This design was run with a modified .lib file in place of the original IHP SG13G2 PDK's. Gate delays, capacitances and power were changed (see the excerpt below), so these are not the results of the original IHP SG13G2. The PDK's .lef, .gds and wire RC files are unchanged.

==> src/rtl/lut_cfg_pkg.sv <==
// Shared configuration for the LogicNets neuron truth-table loader:
// default geometry, derived table depth/beat count and the FSM state type.
package lut_cfg_pkg;

    localparam int LUT_IN_BITS  = 7;
    localparam int LUT_OUT_BITS = 2;
    localparam int LUT_PACK     = 4;

    localparam int LUT_DEPTH = 1 << LUT_IN_BITS;
    localparam int LUT_BEATS = LUT_DEPTH / LUT_PACK;

    // Beat counter width; a single-beat table still needs a 1-bit counter.
    function automatic int cnt_width(input int beats);
        return (beats > 1) ? $clog2(beats) : 1;
    endfunction

    localparam int LUT_CNT_W = cnt_width(LUT_BEATS);

    typedef enum logic [1:0] {
        IDLE = 2'd0,
        LOAD = 2'd1,
        RUN  = 2'd2
    } lut_state_e;

endpackage

==> src/rtl/lut_table_writer_ram.sv <==
// lut_ram_wide_wr: distributed truth-table storage. One write port that
// stores PACK consecutive entries per beat (address = beat index) and one
// single-entry read port with a registered output. rd_clr forces the read
// result to zero so the caller can hide a table that is not yet valid.
module lut_ram_wide_wr
    import lut_cfg_pkg::*;
#(
    parameter int IN_BITS  = LUT_IN_BITS,
    parameter int OUT_BITS = LUT_OUT_BITS,
    parameter int PACK     = LUT_PACK,
    parameter int CNT_W    = cnt_width((1 << IN_BITS) / PACK)
) (
    input  logic                     clk,
    input  logic                     rst,
    input  logic                     wr_en,
    input  logic [CNT_W-1:0]         wr_beat,
    input  logic [PACK*OUT_BITS-1:0] wr_data,
    input  logic                     rd_en,
    input  logic                     rd_clr,
    input  logic [IN_BITS-1:0]       rd_addr,
    output logic [OUT_BITS-1:0]      rd_data
);

    localparam int DEPTH = 1 << IN_BITS;

    logic [OUT_BITS-1:0] mem_r [DEPTH];
    logic [OUT_BITS-1:0] rd_data_r;

    // Wide write: one beat fills PACK adjacent entries; contents are never reset.
    always_ff @(posedge clk) begin
        if (wr_en) begin
            for (int j = 0; j < PACK; j++) begin
                mem_r[IN_BITS'(int'(wr_beat) * PACK + j)] <= wr_data[j*OUT_BITS +: OUT_BITS];
            end
        end
    end

    // Registered read; holds the last result when no lookup is issued.
    always_ff @(posedge clk or posedge rst) begin
        if (rst) begin
            rd_data_r <= {OUT_BITS{1'b0}};
        end else if (rd_en) begin
            rd_data_r <= rd_clr ? {OUT_BITS{1'b0}} : mem_r[rd_addr];
        end else begin
            rd_data_r <= rd_data_r;
        end
    end

    assign rd_data = rd_data_r;

endmodule

==> src/rtl/lut_table_writer.sv <==
// lut_table_writer: runtime loader and 1-cycle lookup engine for one neuron
// truth table. Config beats stream in while in LOAD; once the last beat is
// written the table is flagged loaded and lookups return real data.
// Optional build macro: LUT_CHECKSUM_EN enables the running beat checksum;
// without it cfg_checksum is tied to zero.
module lut_table_writer
    import lut_cfg_pkg::*;
#(
    parameter int IN_BITS  = LUT_IN_BITS,
    parameter int OUT_BITS = LUT_OUT_BITS,
    parameter int PACK     = LUT_PACK
) (
    input  logic                     clk,
    input  logic                     rst,
    input  logic                     cfg_start,
    input  logic                     cfg_valid,
    input  logic [PACK*OUT_BITS-1:0] cfg_data,
    output logic                     cfg_ready,
    output logic                     cfg_done,
    output logic                     loaded,
    input  logic                     lk_valid,
    input  logic [IN_BITS-1:0]       lk_addr,
    output logic                     out_valid,
    output logic [OUT_BITS-1:0]      out_data,
    output logic                     err_lookup,
    output logic [15:0]              cfg_checksum
);

    localparam int DEPTH = 1 << IN_BITS;
    localparam int BEATS = DEPTH / PACK;
    localparam int CNT_W = cnt_width(BEATS);
    localparam logic [CNT_W-1:0] LAST_BEAT = CNT_W'(BEATS - 1);

    lut_state_e       state_r;
    logic [CNT_W-1:0] cnt_r;
    logic             cfg_ready_r;
    logic             cfg_done_r;
    logic             loaded_r;
    logic             out_valid_r;
    logic             err_lookup_r;
    logic             accept_s;
    logic             last_s;
    logic             rd_clr_s;

    // Beat handshake: a start in the same cycle always wins over the beat.
    always_comb begin
        accept_s = 1'b0;
        last_s   = 1'b0;
        if (cfg_ready_r && cfg_valid && !cfg_start) begin
            accept_s = 1'b1;
            last_s   = (cnt_r == LAST_BEAT);
        end else begin
            accept_s = 1'b0;
            last_s   = 1'b0;
        end
    end

    // Lookups while the table is incomplete read as zero.
    assign rd_clr_s = !loaded_r;

    // Load-control FSM with registered handshake and status outputs.
    always_ff @(posedge clk or posedge rst) begin
        if (rst) begin
            state_r     <= IDLE;
            cnt_r       <= {CNT_W{1'b0}};
            cfg_ready_r <= 1'b0;
            cfg_done_r  <= 1'b0;
            loaded_r    <= 1'b0;
        end else begin
            cfg_done_r <= 1'b0;
            case (state_r)
                IDLE, RUN: begin
                    if (cfg_start) begin
                        state_r     <= LOAD;
                        cnt_r       <= {CNT_W{1'b0}};
                        cfg_ready_r <= 1'b1;
                        loaded_r    <= 1'b0;
                    end
                end
                LOAD: begin
                    if (cfg_start) begin
                        cnt_r       <= {CNT_W{1'b0}};
                        cfg_ready_r <= 1'b1;
                    end else if (accept_s && last_s) begin
                        state_r     <= RUN;
                        cnt_r       <= {CNT_W{1'b0}};
                        cfg_ready_r <= 1'b0;
                        cfg_done_r  <= 1'b1;
                        loaded_r    <= 1'b1;
                    end else if (accept_s) begin
                        cnt_r <= cnt_r + {{(CNT_W-1){1'b0}}, 1'b1};
                    end
                end
                default: begin
                    state_r     <= IDLE;
                    cnt_r       <= {CNT_W{1'b0}};
                    cfg_ready_r <= 1'b0;
                    loaded_r    <= 1'b0;
                end
            endcase
        end
    end

    // Lookup valid pipeline and sticky error for lookups on an unloaded table.
    always_ff @(posedge clk or posedge rst) begin
        if (rst) begin
            out_valid_r  <= 1'b0;
            err_lookup_r <= 1'b0;
        end else begin
            out_valid_r <= lk_valid;
            if (lk_valid && !loaded_r) begin
                err_lookup_r <= 1'b1;
            end else if (cfg_start) begin
                err_lookup_r <= 1'b0;
            end else begin
                err_lookup_r <= err_lookup_r;
            end
        end
    end

    lut_ram_wide_wr #(
        .IN_BITS  (IN_BITS),
        .OUT_BITS (OUT_BITS),
        .PACK     (PACK),
        .CNT_W    (CNT_W)
    ) u_ram (
        .clk     (clk),
        .rst     (rst),
        .wr_en   (accept_s),
        .wr_beat (cnt_r),
        .wr_data (cfg_data),
        .rd_en   (lk_valid),
        .rd_clr  (rd_clr_s),
        .rd_addr (lk_addr),
        .rd_data (out_data)
    );

`ifdef LUT_CHECKSUM_EN
    logic [15:0] csum_r;

    // Wrap-around sum of accepted beats since the most recent start.
    always_ff @(posedge clk or posedge rst) begin
        if (rst) begin
            csum_r <= 16'h0000;
        end else if (cfg_start) begin
            csum_r <= 16'h0000;
        end else if (accept_s) begin
            csum_r <= csum_r + 16'(cfg_data);
        end else begin
            csum_r <= csum_r;
        end
    end

    assign cfg_checksum = csum_r;
`else
    assign cfg_checksum = 16'h0000;
`endif

    assign cfg_ready  = cfg_ready_r;
    assign cfg_done   = cfg_done_r;
    assign loaded     = loaded_r;
    assign out_valid  = out_valid_r;
    assign err_lookup = err_lookup_r;

endmodule

==> config.mk <==
export PLATFORM = ihp-sg13g2
export DESIGN_NAME = lut_table_writer
export DESIGN_NICKNAME = d
export VERILOG_FILES = /design/src/rtl/lut_cfg_pkg.sv /design/src/rtl/lut_table_writer_ram.sv /design/src/rtl/lut_table_writer.sv
export SDC_FILE = /design/constraint.sdc
export NUM_CORES = 1
export LEC_CHECK = 0
export BUFFER_PORTS_ARGS = -buffer_cell sg13g2_buf_2
export CAP_MARGIN = 15
export CORE_UTILIZATION = 30
export CTS_CLUSTER_DIAMETER = 80
export DETAILED_ROUTE_END_ITERATION = 6
export LIB_FILES = /design/modified/sg13g2_stdcell_typ_1p20V_25C.lib
export PLACE_DENSITY = 0.43
export REMOVE_ABC_BUFFERS = 1
export SYNTH_ARGS = -nofsm -noshare
export SYNTH_HDL_FRONTEND = slang
export SYNTH_HIERARCHICAL = 1
export SYNTH_SLANG_ARGS = --single-unit
==> constraint.sdc <==
create_clock -name clk -period 1.58 [get_ports clk]
set_clock_uncertainty 0.15 [all_clocks]
set_input_delay 0.079 -clock clk [delete_from_list [all_inputs] [get_ports clk]]
set_output_delay 0.079 -clock clk [all_outputs]
set_load 0.05 [all_outputs]
==> ihp-sg13g2_excerpts/config.mk <==
# Some lines of ihp-sg13g2/config.mk
# The design's config.mk overrides what is set with ?=.
export DONT_USE_CELLS += \
sg13g2_lgcp_1 \
sg13g2_sighold \
sg13g2_slgcp_1 \
sg13g2_dfrbp_2
export MIN_ROUTING_LAYER    ?= Metal2
export MAX_ROUTING_LAYER    ?= Metal5
==> ihp-sg13g2_excerpts/tech.lef <==
# Some lines of ihp-sg13g2/lef/sg13g2_tech.lef
LAYER Metal2
  TYPE ROUTING ;
  DIRECTION VERTICAL ;
  PITCH 0.48 ;
  WIDTH 0.20 ;
END Metal2
LAYER Metal3
  TYPE ROUTING ;
  DIRECTION HORIZONTAL ;
  PITCH 0.42 ;
  WIDTH 0.20 ;
END Metal3
LAYER Metal4
  TYPE ROUTING ;
  DIRECTION VERTICAL ;
  PITCH 0.48 ;
  WIDTH 0.20 ;
END Metal4
LAYER Metal5
  TYPE ROUTING ;
  DIRECTION HORIZONTAL ;
  PITCH 0.42 ;
  WIDTH 0.20 ;
END Metal5
# Some lines of ihp-sg13g2/lef/sg13g2_stdcell.lef
SITE CoreSite
  CLASS CORE ;
  SIZE 0.48 BY 3.78 ;
END CoreSite
==> ihp-sg13g2_excerpts/setRC.tcl <==
# Some lines of ihp-sg13g2/setRC.tcl
# Resistance in kohm and capacitance in pF, per um of wire. Final timing uses extracted values instead.
set_layer_rc -layer Metal2 -resistance 2.53519E-03 -capacitance 1.69121E-04
set_layer_rc -layer Metal3 -resistance 1.54329E-03 -capacitance 1.82832E-04
set_layer_rc -layer Metal4 -resistance 6.31424E-04 -capacitance 1.66454E-04
set_layer_rc -layer Metal5 -resistance 6.84051E-04 -capacitance 8.57431E-05
set_wire_rc -signal -resistance 2.07259E-03 -capacitance 1.73072E-04
set_wire_rc -clock -resistance 2.48603E-03 -capacitance 1.44812E-04
==> ihp-sg13g2_excerpts/modified/cells.lib <==
/* Modified .lib (not the original IHP SG13G2 values) */
/* Excerpt of the modified library that the flow read. Cells: for some kinds of gate, the type with
   the most instances after synthesis of the first run. It also covers part of the worst setup path
   after layout of the first run. Delay tables are given for some arcs of that path, cut to the rows
   and columns near its slews and loads. Of an arc's conditions, only those that set its delay on
   the path are kept. Further tables are examples, with their first few index points only. Other
   cells, attributes and tables are omitted. */
/* /design/modified/sg13g2_stdcell_typ_1p20V_25C.lib (modified) */
library (sg13g2_stdcell_typ_1p20V_25C) {
  delay_model : table_lookup;
  capacitive_load_unit (1,pf);
  leakage_power_unit : "1pW";
  time_unit : "1ns";
  voltage_unit : "1V";
  nom_voltage : 1.2;
  power_lut_template (POWER_7x7ds1) {
    variable_1 : input_transition_time;
    variable_2 : total_output_net_capacitance;
  }
  lu_table_template (TIMING_DELAY_7x7ds1) {
    variable_1 : input_net_transition;
    variable_2 : total_output_net_capacitance;
  }
  power_lut_template (passive_POWER_7x1ds1) {
    variable_1 : input_transition_time;
  }
  cell (sg13g2_a22oi_1) {
    area : 10.8486;
    cell_leakage_power : 354.106;
    pin (Y) {
      direction : "output";
      function : "!((A1*A2)+(B1*B2))";
      timing () {
        related_pin : "A1";
        timing_sense : negative_unate;
        timing_type : combinational;
        when : "(A2 * B1)";
        cell_rise (TIMING_DELAY_7x7ds1) {
          index_1 ("0.0186, 0.0966");
          index_2 ("0.001, 0.0234, 0.039");
          values ( \
            "0.0692164, 0.237504, 0.352948", \
            "0.104996, 0.280136, 0.396058" \
          );
        }
      }
    }
    pin (A1) {
      direction : "input";
      capacitance : 0.00232771;
      rise_capacitance : 0.00231043;
      fall_capacitance : 0.00234499;
    }
    pin (A2) {
      direction : "input";
      capacitance : 0.00232177;
      rise_capacitance : 0.0023603;
      fall_capacitance : 0.00228325;
    }
    pin (B1) {
      direction : "input";
      capacitance : 0.0022784;
      rise_capacitance : 0.00238129;
      fall_capacitance : 0.00217553;
    }
    pin (B2) {
      direction : "input";
      capacitance : 0.00226154;
      rise_capacitance : 0.00230909;
      fall_capacitance : 0.002214;
    }
  }
  cell (sg13g2_and2_1) {
    area : 9.072;
    cell_leakage_power : 231.185;
    pin (X) {
      direction : "output";
      function : "(A*B)";
      timing () {
        related_pin : "A";
        timing_sense : positive_unate;
        timing_type : combinational;
        cell_rise (TIMING_DELAY_7x7ds1) {
          index_1 ("0.0186, 0.0966, 0.174");
          index_2 ("0.001, 0.0234, 0.039");
          values ( \
            "0.0954684, 0.194518, 0.25745", \
            "0.141822, 0.242273, 0.305096", \
            "0.17224, 0.273881, 0.337029" \
          );
        }
      }
    }
    pin (A) {
      direction : "input";
      capacitance : 0.0022883;
      rise_capacitance : 0.00228993;
      fall_capacitance : 0.00228667;
    }
    pin (B) {
      direction : "input";
      capacitance : 0.00228251;
      rise_capacitance : 0.00233055;
      fall_capacitance : 0.00223447;
    }
  }
  cell (sg13g2_buf_1) {
    area : 7.2576;
    cell_leakage_power : 170.991;
    pin (X) {
      direction : "output";
      function : "A";
      internal_power () {
        related_pin : "A";
        rise_power (POWER_7x7ds1) {
          index_1 ("0.0186, 0.0966");
          index_2 ("0.001, 0.0234");
          values ( \
            "0.00691445, 0.00741055", \
            "0.00658609, 0.00699272" \
          );
        }
      }
    }
    pin (A) {
      direction : "input";
      capacitance : 0.00224076;
      rise_capacitance : 0.0022698;
      fall_capacitance : 0.00221171;
    }
  }
  cell (sg13g2_buf_2) {
    area : 9.072;
    pin (X) {
      direction : "output";
      function : "A";
      timing () {
        related_pin : "A";
        timing_sense : positive_unate;
        timing_type : combinational;
        cell_rise (TIMING_DELAY_7x7ds1) {
          index_1 ("0.0186, 0.0966, 0.174");
          index_2 ("0.078, 0.1296");
          values ( \
            "0.163168, 0.232241", \
            "0.200102, 0.269127", \
            "0.224844, 0.293955" \
          );
        }
      }
    }
    pin (A) {
      direction : "input";
      capacitance : 0.00259307;
      rise_capacitance : 0.00263637;
      fall_capacitance : 0.00254976;
    }
  }
  cell (sg13g2_dfrbpq_1) {
    area : 48.9888;
    cell_leakage_power : 740.248;
    pin (Q) {
      direction : "output";
      function : "IQ";
      timing () {
        related_pin : "CLK";
        timing_sense : non_unate;
        timing_type : rising_edge;
        cell_rise (TIMING_DELAY_7x7ds1) {
          index_1 ("0.0186, 0.0966");
          index_2 ("0.001, 0.0234");
          values ( \
            "0.156312, 0.221556", \
            "0.193883, 0.259702" \
          );
        }
      }
    }
    pin (CLK) {
      direction : "input";
      capacitance : 0.00243732;
      rise_capacitance : 0.00261303;
      fall_capacitance : 0.00223232;
      internal_power () {
        rise_power (passive_POWER_7x1ds1) {
          index_1 ("0.0186, 0.0966, 0.174");
          values ( \
            "0.0101631, 0.00980766, 0.00983195" \
          );
        }
      }
    }
    pin (D) {
      direction : "input";
      capacitance : 0.00124927;
      rise_capacitance : 0.00124039;
      fall_capacitance : 0.00125815;
    }
    pin (RESET_B) {
      direction : "input";
      capacitance : 0.00447626;
      rise_capacitance : 0.004485;
      fall_capacitance : 0.00446897;
    }
    ff (IQ,IQN) {
      clear : "RESET_B'";
      clocked_on : "CLK";
      next_state : "D";
    }
  }
  cell (sg13g2_inv_1) {
    area : 5.4432;
    cell_leakage_power : 99.5451;
    pin (Y) {
      direction : "output";
      function : "!(A)";
      timing () {
        related_pin : "A";
        timing_sense : negative_unate;
        timing_type : combinational;
        cell_rise (TIMING_DELAY_7x7ds1) {
          index_1 ("0.0186, 0.0966");
          index_2 ("0.001, 0.0234");
          values ( \
            "0.0294075, 0.121403", \
            "0.0569618, 0.182152" \
          );
        }
      }
    }
    pin (A) {
      direction : "input";
      capacitance : 0.00249468;
      rise_capacitance : 0.0025397;
      fall_capacitance : 0.00244967;
    }
  }
  cell (sg13g2_mux2_1) {
    area : 18.144;
    cell_leakage_power : 450.8;
    pin (X) {
      direction : "output";
      function : "(!S*A0)+(S*A1)";
      internal_power () {
        related_pin : "S";
        rise_power (POWER_7x7ds1) {
          index_1 ("0.0186, 0.0966, 0.174");
          index_2 ("0.001, 0.0234");
          values ( \
            "0.00635374, 0.00662016", \
            "0.0062898, 0.00654271", \
            "0.00626796, 0.00647131" \
          );
        }
      }
    }
    pin (A0) {
      direction : "input";
      capacitance : 0.00269713;
      rise_capacitance : 0.00273832;
      fall_capacitance : 0.00265594;
    }
    pin (A1) {
      direction : "input";
      capacitance : 0.00279807;
      rise_capacitance : 0.00283909;
      fall_capacitance : 0.00275705;
    }
    pin (S) {
      direction : "input";
      capacitance : 0.0048988;
      rise_capacitance : 0.00494369;
      fall_capacitance : 0.00485391;
    }
  }
  cell (sg13g2_mux4_1) {
    area : 38.1024;
    pin (X) {
      direction : "output";
      function : "(A0*(!S0*!S1))+(A1*(S0*!S1))+(A2*(!S0*S1))+(A3*(S0*S1))";
      timing () {
        related_pin : "S1";
        timing_sense : negative_unate;
        timing_type : combinational;
        when : "(A1 * !A3 * S0)";
        cell_fall (TIMING_DELAY_7x7ds1) {
          index_1 ("0.174, 0.3294");
          index_2 ("0.001, 0.0234, 0.039");
          values ( \
            "0.166962, 0.246676, 0.28654", \
            "0.197324, 0.277104, 0.316921" \
          );
        }
      }
    }
    pin (A0) {
      direction : "input";
      capacitance : 0.00269893;
      rise_capacitance : 0.0027411;
      fall_capacitance : 0.00265675;
    }
    pin (A1) {
      direction : "input";
      capacitance : 0.00267695;
      rise_capacitance : 0.00271653;
      fall_capacitance : 0.00263737;
    }
    pin (A2) {
      direction : "input";
      capacitance : 0.00269762;
      rise_capacitance : 0.00273812;
      fall_capacitance : 0.00265712;
    }
    pin (A3) {
      direction : "input";
      capacitance : 0.00275753;
      rise_capacitance : 0.00279689;
      fall_capacitance : 0.00271815;
    }
    pin (S0) {
      direction : "input";
      capacitance : 0.00800132;
      rise_capacitance : 0.00953574;
      fall_capacitance : 0.00646689;
    }
    pin (S1) {
      direction : "input";
      capacitance : 0.00486751;
      rise_capacitance : 0.0049211;
      fall_capacitance : 0.00481392;
    }
  }
  cell (sg13g2_nand2_1) {
    area : 7.2576;
    cell_leakage_power : 109.682;
    pin (Y) {
      direction : "output";
      function : "!(A*B)";
    }
    pin (A) {
      direction : "input";
      capacitance : 0.00222217;
      rise_capacitance : 0.00225428;
      fall_capacitance : 0.00219005;
    }
    pin (B) {
      direction : "input";
      capacitance : 0.00229315;
      rise_capacitance : 0.00238394;
      fall_capacitance : 0.00220235;
    }
  }
  cell (sg13g2_nand4_1) {
    area : 10.8864;
    pin (Y) {
      direction : "output";
      function : "!(A*B*C*D)";
      timing () {
        related_pin : "A";
        timing_sense : negative_unate;
        timing_type : combinational;
        cell_fall (TIMING_DELAY_7x7ds1) {
          index_1 ("0.0966, 0.174, 0.3294");
          index_2 ("0.001, 0.0234, 0.039");
          values ( \
            "0.109935, 0.355741, 0.518054", \
            "0.134248, 0.399623, 0.562958", \
            "0.169046, 0.478928, 0.650388" \
          );
        }
      }
      timing () {
        related_pin : "D";
        timing_sense : negative_unate;
        timing_type : combinational;
        cell_rise (TIMING_DELAY_7x7ds1) {
          index_1 ("0.0966, 0.174, 0.3294, 0.6408");
          index_2 ("0.001, 0.0234");
          values ( \
            "0.0892036, 0.190023", \
            "0.115574, 0.238136", \
            "0.151363, 0.314805", \
            "0.198525, 0.427629" \
          );
        }
      }
    }
    pin (A) {
      direction : "input";
      capacitance : 0.00221069;
      rise_capacitance : 0.0022349;
      fall_capacitance : 0.00218648;
    }
    pin (B) {
      direction : "input";
      capacitance : 0.00231796;
      rise_capacitance : 0.00239237;
      fall_capacitance : 0.00224354;
    }
    pin (C) {
      direction : "input";
      capacitance : 0.00233238;
      rise_capacitance : 0.00241658;
      fall_capacitance : 0.00224818;
    }
    pin (D) {
      direction : "input";
      capacitance : 0.00230949;
      rise_capacitance : 0.00240338;
      fall_capacitance : 0.00221561;
    }
  }
  cell (sg13g2_nor2_1) {
    area : 7.2576;
    cell_leakage_power : 97.8497;
    pin (Y) {
      direction : "output";
      function : "!(A+B)";
      timing () {
        related_pin : "A";
        timing_sense : negative_unate;
        timing_type : combinational;
        cell_rise (TIMING_DELAY_7x7ds1) {
          index_1 ("0.0186, 0.0966, 0.174");
          index_2 ("0.001, 0.0234");
          values ( \
            "0.0415284, 0.171188", \
            "0.0649545, 0.202", \
            "0.0776833, 0.228884" \
          );
        }
      }
    }
    pin (A) {
      direction : "input";
      capacitance : 0.00264539;
      rise_capacitance : 0.0026206;
      fall_capacitance : 0.00267019;
    }
    pin (B) {
      direction : "input";
      capacitance : 0.00253958;
      rise_capacitance : 0.00260371;
      fall_capacitance : 0.00247545;
    }
  }
  cell (sg13g2_o21ai_1) {
    area : 9.072;
    cell_leakage_power : 178.562;
    pin (Y) {
      direction : "output";
      function : "!((A1+A2)*B1)";
      timing () {
        related_pin : "A1";
        timing_sense : negative_unate;
        timing_type : combinational;
        cell_rise (TIMING_DELAY_7x7ds1) {
          index_1 ("0.0186, 0.0966, 0.174");
          index_2 ("0.001, 0.0234, 0.039");
          values ( \
            "0.0848887, 0.284006, 0.42035", \
            "0.121092, 0.325161, 0.461863", \
            "0.144633, 0.360382, 0.497585" \
          );
        }
      }
    }
    pin (A1) {
      direction : "input";
      capacitance : 0.00262981;
      rise_capacitance : 0.00270206;
      fall_capacitance : 0.00255756;
    }
    pin (A2) {
      direction : "input";
      capacitance : 0.00260567;
      rise_capacitance : 0.00275148;
      fall_capacitance : 0.00245985;
    }
    pin (B1) {
      direction : "input";
      capacitance : 0.00250351;
      rise_capacitance : 0.0025737;
      fall_capacitance : 0.00243332;
    }
  }
  cell (sg13g2_or3_1) {
    area : 12.7008;
    cell_leakage_power : 182.885;
    pin (X) {
      direction : "output";
      function : "(A+B+C)";
      timing () {
        related_pin : "A";
        timing_sense : positive_unate;
        timing_type : combinational;
        cell_rise (TIMING_DELAY_7x7ds1) {
          index_1 ("0.0186, 0.0966, 0.174");
          index_2 ("0.001, 0.0234, 0.039");
          values ( \
            "0.0800499, 0.163924, 0.218125", \
            "0.130748, 0.215111, 0.269262", \
            "0.165216, 0.250934, 0.305038" \
          );
        }
      }
    }
    pin (A) {
      direction : "input";
      capacitance : 0.00191973;
      rise_capacitance : 0.00192756;
      fall_capacitance : 0.00191191;
    }
    pin (B) {
      direction : "input";
      capacitance : 0.00187045;
      rise_capacitance : 0.00189764;
      fall_capacitance : 0.00184325;
    }
    pin (C) {
      direction : "input";
      capacitance : 0.00177828;
      rise_capacitance : 0.00184955;
      fall_capacitance : 0.00170702;
    }
  }
  cell (sg13g2_tiehi) {
    area : 7.2576;
    cell_leakage_power : 148.649;
    pin (L_HI) {
      direction : "output";
      function : "1";
    }
  }
}
The following results are with the modified .lib, not the original.
* Cells and area after synthesis of the first run, for the excerpt's cell types *
cells by type
  library cell      number  area (um2)
  mux2_1            274     4,971.5
  dfrbpq_1          269     13,178.0
  buf_1             89      645.9
  mux4_1            57      2,171.8
  nor2_1            32      232.2
  nand2_1           24      174.2
  a22oi_1           17      184.4
  and2_1            13      117.9
  inv_1             11      59.9
  buf_2             10      90.7
  nand4_1           8       87.1
  o21ai_1           4       36.3
  or3_1             2       25.4
  tiehi             1       7.3
  other types (21)  115     1,426.1
  total             926     23,408.7

* Cell delays on the worst setup path of the routed design of the first run *
Loads are pin plus wire capacitance. Wire resistance can move a delay away from a plain table lookup.

launch
  kind = input -> register
  arrival at the input port = 0.0790 ns

arcs
  library cell  pins     edges         input wire delay (ns)  slew at the input (ns)  load capacitance (pF)  cell delay (ns)
  buf_2         A -> X   rise -> rise  0.0001                 0.0002                  0.0944                 0.1735
  buf_8         A -> X   rise -> rise  0.0050                 0.1900                  0.0524                 0.1369
  buf_1         A -> X   rise -> rise  0.0005                 0.0428                  0.0572                 0.2104
  mux4_1        S1 -> X  rise -> fall  0.0015                 0.2278                  0.0069                 0.1984
  a22oi_1       A1 -> Y  fall -> rise  0.0001                 0.0522                  0.0056                 0.1194
  nand4_1       A -> Y   rise -> fall  0.0001                 0.1096                  0.0127                 0.2436
  nand4_1       D -> Y   fall -> rise  0.0002                 0.2310                  0.0068                 0.1644
  nand3_1       B -> Y   rise -> fall  0.0001                 0.1182                  0.0021                 0.1202

at the end point
  arrival = 1.4535 ns
  required time = 1.5513 ns
  slack = 0.0979 ns

The following results are with the modified .lib, not the original.
==> flow_summary.toml, run 1 <==
[place]
pre_cts_ws_ps = -195
port_buffers = 26
hpwl_um = 36700
routabilityCongestion = 0.445

[setup_path]
crit_path_max_fanout = 8
r2r-end = "u_ram/mem_r[118][0]"
rr_startpoint = "cfg_ready"
crit_path_start_kind = "primary input"
criticalPathCategory = "in2reg"
crit_arrival_ps = 1450
worstSetupEndpoint = "u_ram/rd_data[1]"
r2r_cells = 9
crit_path_start = "lk_addr[0]"
critPathCaptureType = "flip-flop"
cp.required_ps = 1550
reg2reg_slack_ps = 120

[final_layout]
mostFrequentLayoutCells = "mux2_1 (274), dfrbpq_1 (269), tiehi (256)"
nFillCells = 4638
layout_commonest_cell = "mux2_1"
diodes = 0
area_growth_pct = 24.5
final_nets = 1364
finish.utilization_pct = 37.9
drive_gt1_share_pct = 13.5
seqCellArea_um2 = 13200
multi_input_area_um2 = 9090

[synthesis]
ys_types = 35
ys_seq_area_share_pct = 56.3
yosys_warnings = 4
syn_avg_cell_area_um2 = 25.3
synth_cells = 926
netlist_area_um2 = 23400
synth_seq_cells = 269

[sta]
finalHoldViolations = 0
layout_min_cycle_time_ps = 1480
finalMaxSlewViolations = 0
drv_fanout = 0
tightest_slew_ps = 373
setup_viol = 0
min_period_over_period_pct = 93.8
slew_headroom_pct = 85.1
fin_ws_ps = 97.9
rsz0062_at_grt = "yes"
timing.fmax_ghz = 0.675

[global_route]
grt_pass1_vias = 8860
grt_max_degree = 9
grtUsageTotal_pct = 6.59
overflow = 0
antenna_found_initial = 0
grt_pass1_wl_um = 71800

[clocking]
cts_tree = "built"
clockRootBuffer = "buf_16"
path_clk_slew_ps = 20
cts-htree-levels = 3
cts_made_buffers = 45
clk_latency_ps = 250
cts_buffer_depth = 3
cts.sinks = 269
cts_setup_buffers = 0

[min_path]
hold_path.class = "in2reg"
hold_start = "lk_addr[6]"

[power_and_ir_drop]
total_leakage_power_uw = 7.80
vdd_drop_max_uv = 10200
powerDensity_nw_per_um2 = 600

[flow_run]
drv_cap = 0

[status]
status = "complete, no violations"

[routing]
routedWlPerCell_um = 36.4
drt_iter0_markers = 252
drt_wl_total_um = 49300
drtPass1Iterations = 4
remaining_drc_errors = 0
num_vias = 7892
postRouteAntennaNets = 0
avgViaCountPerCell = 5.84

[floorplanning]
initial_utilization_pct = 30.4
die_h_um = 314
coreArea_um2 = 77000
die_width_um = 314
tap_cells = 0
die_area_um2 = 98800
ioPinCount = 43
num_rows = 73
[worst min path at each step]
| stage | to | slack [ps] | cells past startpoint |
|---|---|---|---|
| 5_1_grt | u_ram/rd_data[0] | 100 | 5 |
| 2_1_floorplan | out_valid | -40 | 0 |
| 6_report | u_ram/rd_data[0] | 100 | 5 |
| 3_5_place_dp | cnt_r[0] | 100 | 2 |
| 4_1_cts | u_ram/rd_data[0] | 50 | 5 |
| 3_3_place_gp | cfg_done | 100 | 2 |
[report_power, final]
group          internal, uW  switching, uW  total, uW
Clock                  5650           2160       7820
Sequential             8770           83.8       8850
Combinational           399            420        819
[per-stage QoR]
stage          instances  hold slack [ps]  cell area, um^2  power [uW]  TNS, ps
2_1_floorplan       1082            -38.8            24300        9250   -20070
3_3_place_gp        1285             97.9            26500        9720     -446
3_5_place_dp        1285             95.6            26500        9720     -386
4_1_cts             1352             54.8            29000       17600        0
5_1_grt             1352             95.1            29100       17900     -104
6_report            1352             98.0            29100       17500        0
[flip-flops by register name, indices dropped and copies added (netlist names)]
| name | cells |
|---|---|
| u_ram/mem_r | 256 |
| err_lookup | 1 |
| u_ram/rd_data | 2 |
| out_valid | 1 |
| cfg_done | 1 |
| loaded | 1 |
| cfg_ready | 1 |
| cnt_r | 5 |
| state_r | 1 |
[synth_stat cells, drive strengths merged]
| master | n | area, um^2 |
|---|---|---|
| mux4 | 57 | 2170 |
| nand2b | 19 | 172 |
| o21ai | 4 | 36.3 |
| nor2b | 24 | 221 |
| a22oi | 17 | 184 |
| tielo | 1 | 7.26 |
| mux2 | 275 | 4990 |
| buf | 114 | 1110 |
| nor2 | 32 | 232 |
| nand2 | 24 | 174 |
| a221oi | 14 | 203 |
| nand3b | 1 | 12.7 |
| nand3 | 17 | 154 |
| or2 | 1 | 9.07 |
| or3 | 2 | 25.4 |
| a21oi | 6 | 65.3 |
| nor3 | 2 | 18.1 |
| nor4 | 4 | 43.5 |
| inv | 12 | 67.1 |
| and3 | 2 | 25.4 |
| a21o | 3 | 38.1 |
| tiehi | 1 | 7.26 |
| and2 | 13 | 118 |
| and4 | 3 | 43.5 |
| or4 | 1 | 14.5 |
| dfrbpq | 269 | 13200 |
| nand4 | 8 | 87.1 |
[logic make-up (layout without fill, tap and decap cells)]
group / Yosys count / in the layout / share of synthesized area (%)
mux: 332 / 332 / 30.6
simple gates: 153 / 153 / 5.77
compound gates: 44 / 44 / 2.25
flops: 269 / 269 / 56.3
buf+inv: 126 / 282 / 5.01
other cells: 2 / 272 / 0.0620
[timing repair]
item                                    CTS  global route
endpoints found under the setup margin   10           188
gates resized for setup                   4            22
hold endpoints to repair                 33             0
hold buffers                             12             0
[area by class of cell]
cell class,count,area share (%)
Inverter,12,0.237
Multi-Input combinational cell,529,31.2
Clock inverter,3,0.0872
Clock buffer,52,7.90
Sequential cell,269,45.2
Tie cell,272,6.78
Timing Repair Buffer,215,8.58
[per-layer routing]
| metal | track usage [%] | wire (um) | up-vias |
|---|---|---|---|
| Metal1 | - | - | 4182 |
| Metal2 | 14.7 | 24800 | 3674 |
| Metal3 | 11.8 | 24100 | 36 |
| Metal4 | 0 | 361 | 0 |
| Metal5 | 0 | 0 | - |
[critical path: stages]
cell,delay (ps)
buf_2,170
buf_8,140
buf_1,210
mux4_1,200
a22oi_1,120
nand4_1,240
nand4_1,160
nand3_1,120
Note: power is estimated with default switching activity, not from simulation.
==> run 2: changes to the inputs <==
Settings changed: CORE_UTILIZATION 30 to 57, PLACE_DENSITY 0.43 to 0.75.
The following results are with the modified .lib, not the original.
==> run 2 against run 1 <==
Net effect: die area decreased by 43%; design area decreased by 1.9%; combinational power decreased by 3.3%; sequential power about the same; sequential share of layout area increased by 0.86 points; highest routed layer is now Metal5; non-clock buffer count decreased by 21; maximum frequency decreased by 5.1%; register-to-register slack got worse by 50 ps; via count increased by 0.81%; critical path type unchanged.
==> flow_summary.toml, run 2 (synthesis gave the netlist of run 1 again) <==
[place]
port_buffers = 26
placedInstanceArea_um2 = 26200
hpwl_um = 31600
routabilityCongestion = 0.458
pre_cts_ws_ps = -61.5

[clocking]
cts-htree-levels = 3
clk_latency_ps = 300
clockRootBuffer = "buf_8"
cts_buffer_depth = 3
cts_tree = "built"
cts_made_buffers = 43
cts.sinks = 269
path_clk_slew_ps = 20

[floorplanning]
die_h_um = 238
initial_utilization_pct = 57.8
die_area_um2 = 56500
ioPinCount = 43
coreArea_um2 = 40500
num_rows = 53
die_width_um = 238
tap_cells = 0

[global_route]
overflow = 0
grt_pass1_vias = 8614
grt_pass1_wl_um = 64900
antenna_found_initial = 0
grt_max_degree = 9
grtUsageTotal_pct = 9.89

[setup_path]
criticalPathCategory = "in2reg"
crit_arrival_ps = 1580
critPathCaptureType = "flip-flop"
reg2reg_slack_ps = 70
cp.required_ps = 1600
crit_path_start_kind = "primary input"
crit_path_max_fanout = 8

[power_and_ir_drop]
powerDensity_nw_per_um2 = 579
combPwrFrac_pct = 4.8
seqPwrFrac_pct = 53.4
p_sw_share_pct = 14.7
power.switching_uw = 2430
vdd_drop_max_uv = 15900
total_leakage_power_uw = 2.12
power_frac_clock_pct = 41.8
p_int_uw = 14100
p_total_uw = 16600

[sta]
setup_tns_ps = 0
finalMaxSlewViolations = 0
min_period_over_period_pct = 98.9
tightest_slew_ps = 433
slew_headroom_pct = 82.7
timing.fmax_ghz = 0.640
setup_viol = 0
fin_ws_ps = 17.5
layout_min_cycle_time_ps = 1560
finalHoldViolations = 0
drv_fanout = 0
rsz0062_at_grt = "yes"

[status]
status = "complete, no violations"

[final_layout]
final_nets = 1341
largest_reg_flops = 256
regMostFlops = "u_ram/mem_r"
layout_commonest_cell = "mux2_1"
nFillCells = 1672
finish.utilization_pct = 70.6
mostFrequentLayoutCells = "mux2_1 (274), dfrbpq_1 (269), tiehi (256)"
area_growth_pct = 22.1
drive_gt1_share_pct = 12.1
final_cell_area_um2 = 28600
diodes = 0

[routing]
drt_iter0_markers = 465
drtPass1Iterations = 4
postRouteAntennaNets = 0
drt_wl_total_um = 42200
num_vias = 7956
routedWlPerCell_um = 31.8
remaining_drc_errors = 0
avgViaCountPerCell = 6.00

[min_path]
hold_path.class = "in2reg"

[flow_run]
drv_cap = 0
==> run 2: area by class of cell <==
type / count / area [um^2] / area share [%]
Inverter: 12 / 67.1 / 0.235
Clock buffer: 50 / 2050 / 7.17
Tie cell: 272 / 1970 / 6.90
Sequential cell: 269 / 13200 / 46.1
Multi-Input combinational cell: 529 / 9070 / 31.7
Timing Repair Buffer: 194 / 2260 / 7.89
==> run 2: final timing paths <==
path	start	end	cells past startpoint
min	lk_addr[6]	u_ram/rd_data[0]	3
max in group asynchronous	rst	cnt_r[1]	4
min in group asynchronous	rst	u_ram/rd_data[0]	3
max	cfg_valid	u_ram/mem_r[48][1]	10
max reg2reg	cfg_ready	u_ram/mem_r[48][1]	8
min reg2reg	u_ram/mem_r[36][1]	u_ram/mem_r[36][1]	1
==> run 2: per-layer routing <==
metal	up-vias	GRT usage, %	wire length (um)
Metal1	4136	-	-
Metal2	3659	24.7	22300
Metal3	157	15.8	18800
Metal4	4	0	995
Metal5	-	0	53
==> run 2: worst max-delay path: stages <==
cell           delay, ps
dlygate4sd3_1        340
buf_2                 90
nand2_1              110
nor2_2               100
nor2b_2              140
buf_1                110
nand2_2              160
nor2_1               150
buf_8                130
mux2_1               160
==> run 2: power by group through the flow <==
stage / Clock [uW] / Combinational (uW) / Sequential, uW
6_report: 6920 / 792 / 8840
5_1_grt: 7180 / 862 / 8860
4_1_cts: 6950 / 780 / 8850
3_5_place_dp: 0 / 751 / 8910
3_3_place_gp: 0 / 736 / 8910
2_1_floorplan: 0 / 365 / 8880
==> run 2: stage by stage <==
stage                     cells  hold slack [ps]
final                      1326             50.6
after global placement     1262             86.6
after detailed placement   1262             91.2
after floorplan            1082            -38.8
after global routing       1326             41.4
after CTS                  1326             16.3
==> run 2: timing repair <==
item,in CTS,in global routing
hold endpoints to repair,39,0
setup buffers,2,0
setup endpoints to repair,52,199
hold buffers,12,0
resized for setup,4,13
==> run 3: changes to the inputs <==
--- a/config.mk
+++ b/config.mk
@@ -7,10 +7,10 @@
 export LEC_CHECK = 0
 export BUFFER_PORTS_ARGS = -buffer_cell sg13g2_buf_2
-export CAP_MARGIN = 15
+export CAP_MARGIN = 20
 export CORE_UTILIZATION = 57
 export CTS_CLUSTER_DIAMETER = 80
 export DETAILED_ROUTE_END_ITERATION = 6
 export LIB_FILES = /design/modified/sg13g2_stdcell_typ_1p20V_25C.lib
-export PLACE_DENSITY = 0.75
+export PLACE_DENSITY_LB_ADDON = 0.1
 export REMOVE_ABC_BUFFERS = 1
 export SYNTH_ARGS = -nofsm -noshare
--- a/constraint.sdc
+++ b/constraint.sdc
@@ -3,3 +3,3 @@
 set_input_delay 0.079 -clock clk [delete_from_list [all_inputs] [get_ports clk]]
 set_output_delay 0.079 -clock clk [all_outputs]
-set_load 0.05 [all_outputs]
+set_load 0.01 [all_outputs]
The following results are with the modified .lib, not the original.
==> run 3 against run 2 <==
Net effect: count of clock-buffer cells in the layout stayed put; flip-flop and latch count did not move; critical path depth shrank 2; largest power group unchanged.
==> flow_summary.toml, run 3 (synthesis gave the netlist of run 1 again) <==
[global_route]
grtUsageTotal_pct = 10.0
grt_pass1_vias = 8683
antenna_found_initial = 0
grt_pass1_wl_um = 65100
overflow = 0
grt_max_degree = 9

[routing]
num_vias = 7883
routedWlPerCell_um = 32.3
drt_iter0_markers = 361
postRouteAntennaNets = 0
avgViaCountPerCell = 5.98
drtPass1Iterations = 5
drt_wl_total_um = 42700
remaining_drc_errors = 0

[floorplanning]
die_width_um = 238
die_area_um2 = 56500
die_h_um = 238
initial_utilization_pct = 57.8
tap_cells = 0
ioPinCount = 43
coreArea_um2 = 40500
num_rows = 53

[place]
routabilityCongestion = 0.485
port_buffers = 26
dp_cells = 1253
pre_cts_ws_ps = -47.1
hpwl_um = 32000

[clocking]
cts_tree = "built"
cts-htree-levels = 3
cts.sinks = 269
clk_latency_ps = 290
cts_made_buffers = 43
cts_buffer_depth = 3
path_clk_slew_ps = 20
clockRootBuffer = "buf_8"

[final_layout]
mostFrequentLayoutCells = "mux2_1 (274), dfrbpq_1 (269), tiehi (256)"
multi_input_area_um2 = 9070
drive_gt1_share_pct = 12.7
nFillCells = 1679
diodes = 0
regMostFlops = "u_ram/mem_r"
largest_reg_flops = 256
area_growth_pct = 22.2
seqCellArea_um2 = 13200
finish.utilization_pct = 70.7
layoutNonFillerInstCount = 1319
final_nets = 1334
layout_commonest_cell = "mux2_1"

[sta]
drv_fanout = 0
finalMaxSlewViolations = 0
setup_viol = 0
finalHoldViolations = 0
min_period_over_period_pct = 92.5
timing.fmax_ghz = 0.684
layout_min_cycle_time_ps = 1460
fin_ws_ps = 118
slew_headroom_pct = 86.2
hold_ws_ps = 58.8
tightest_slew_ps = 347

[setup_path]
slowest_delay_ps = 230
crit_arrival_ps = 1470
criticalPathCategory = "reg2reg"
slowest_stage = "nand2b_2"
crit_chain = "nand2_2, nor2_2, buf_1, nand2_1, nand2b_2, nor2_1, buf_4, mux2_1"
crit_path_start_kind = "flip-flop"
crit_path_max_fanout = 8
r2r_cells = 8
r2r-end = "u_ram/mem_r[54][0]"
critPathCaptureType = "flip-flop"
rr_startpoint = "cfg_ready"
cp.required_ps = 1590
reg2reg_slack_ps = 120

[min_path]
hold_start = "lk_addr[6]"
hold_path.class = "in2reg"
hold_depth = 3
whs_endpoint = "u_ram/rd_data[0]"

[power_and_ir_drop]
powerDensity_nw_per_um2 = 578
total_leakage_power_uw = 2.11
p_total_uw = 16500
vdd_drop_max_uv = 12800

[flow_run]
drv_cap = 0

[status]
status = "complete, no violations"
## run 3: layout make-up
type / instances / share of cell area, %
repair buffers: 187 / 7.90
multi-input cells: 529 / 31.7
inverters: 12 / 0.241
flip-flops and latches: 269 / 46.1
tie cells: 272 / 6.90
clock buffers: 50 / 7.17
## run 3: timing repair
item	4_1_cts	5_1_grt
endpoints found under the hold margin	35	0
hold buffers	15	0
endpoints found under the setup margin	42	208
cloned	0	0
pin swaps	1	1
setup buffers	1	0
resized for setup	2	10
## run 3: how the worst max path moves through the flow
stage	from	end	slack (ps)	depth (start not counted)
after floorplan	cfg_ready	u_ram/mem_r[27][1]	-20	6
after global placement	lk_addr[2]	u_ram/rd_data[1]	-50	9
after detailed placement	lk_addr[2]	u_ram/rd_data[0]	-50	8
after CTS	cfg_ready	u_ram/mem_r[97][0]	4	7
after global routing	cfg_ready	u_ram/mem_r[87][0]	-20	8
final	cfg_ready	u_ram/mem_r[54][0]	120	8
## run 3: stage by stage
stage	area (um^2)	TNS [ps]
5_1_grt	28600	-201
4_1_cts	28600	0
6_report	28600	0
3_5_place_dp	26200	-584
2_1_floorplan	24300	-617
3_3_place_gp	26200	-290
## run 3: report_power, final
group | internal [uW] | switching [uW]
logic | 394 | 376
registers | 8770 | 80.8
clock network | 4990 | 1930
total | 14200 | 2380
## run 3: layer usage
metal	global-route usage (%)	vias up	routed length, um
Metal1	-	4133	-
Metal2	24.4	3614	22600
Metal3	16.1	129	19000
Metal4	0.435	7	976
Metal5	0	-	48
## run 3: critical path, delay by kind of cell (launching register included)
family,cells,cell delay [ps]
mux,1,170
buf+inv,2,240
flops,1,180
simple gates,5,600
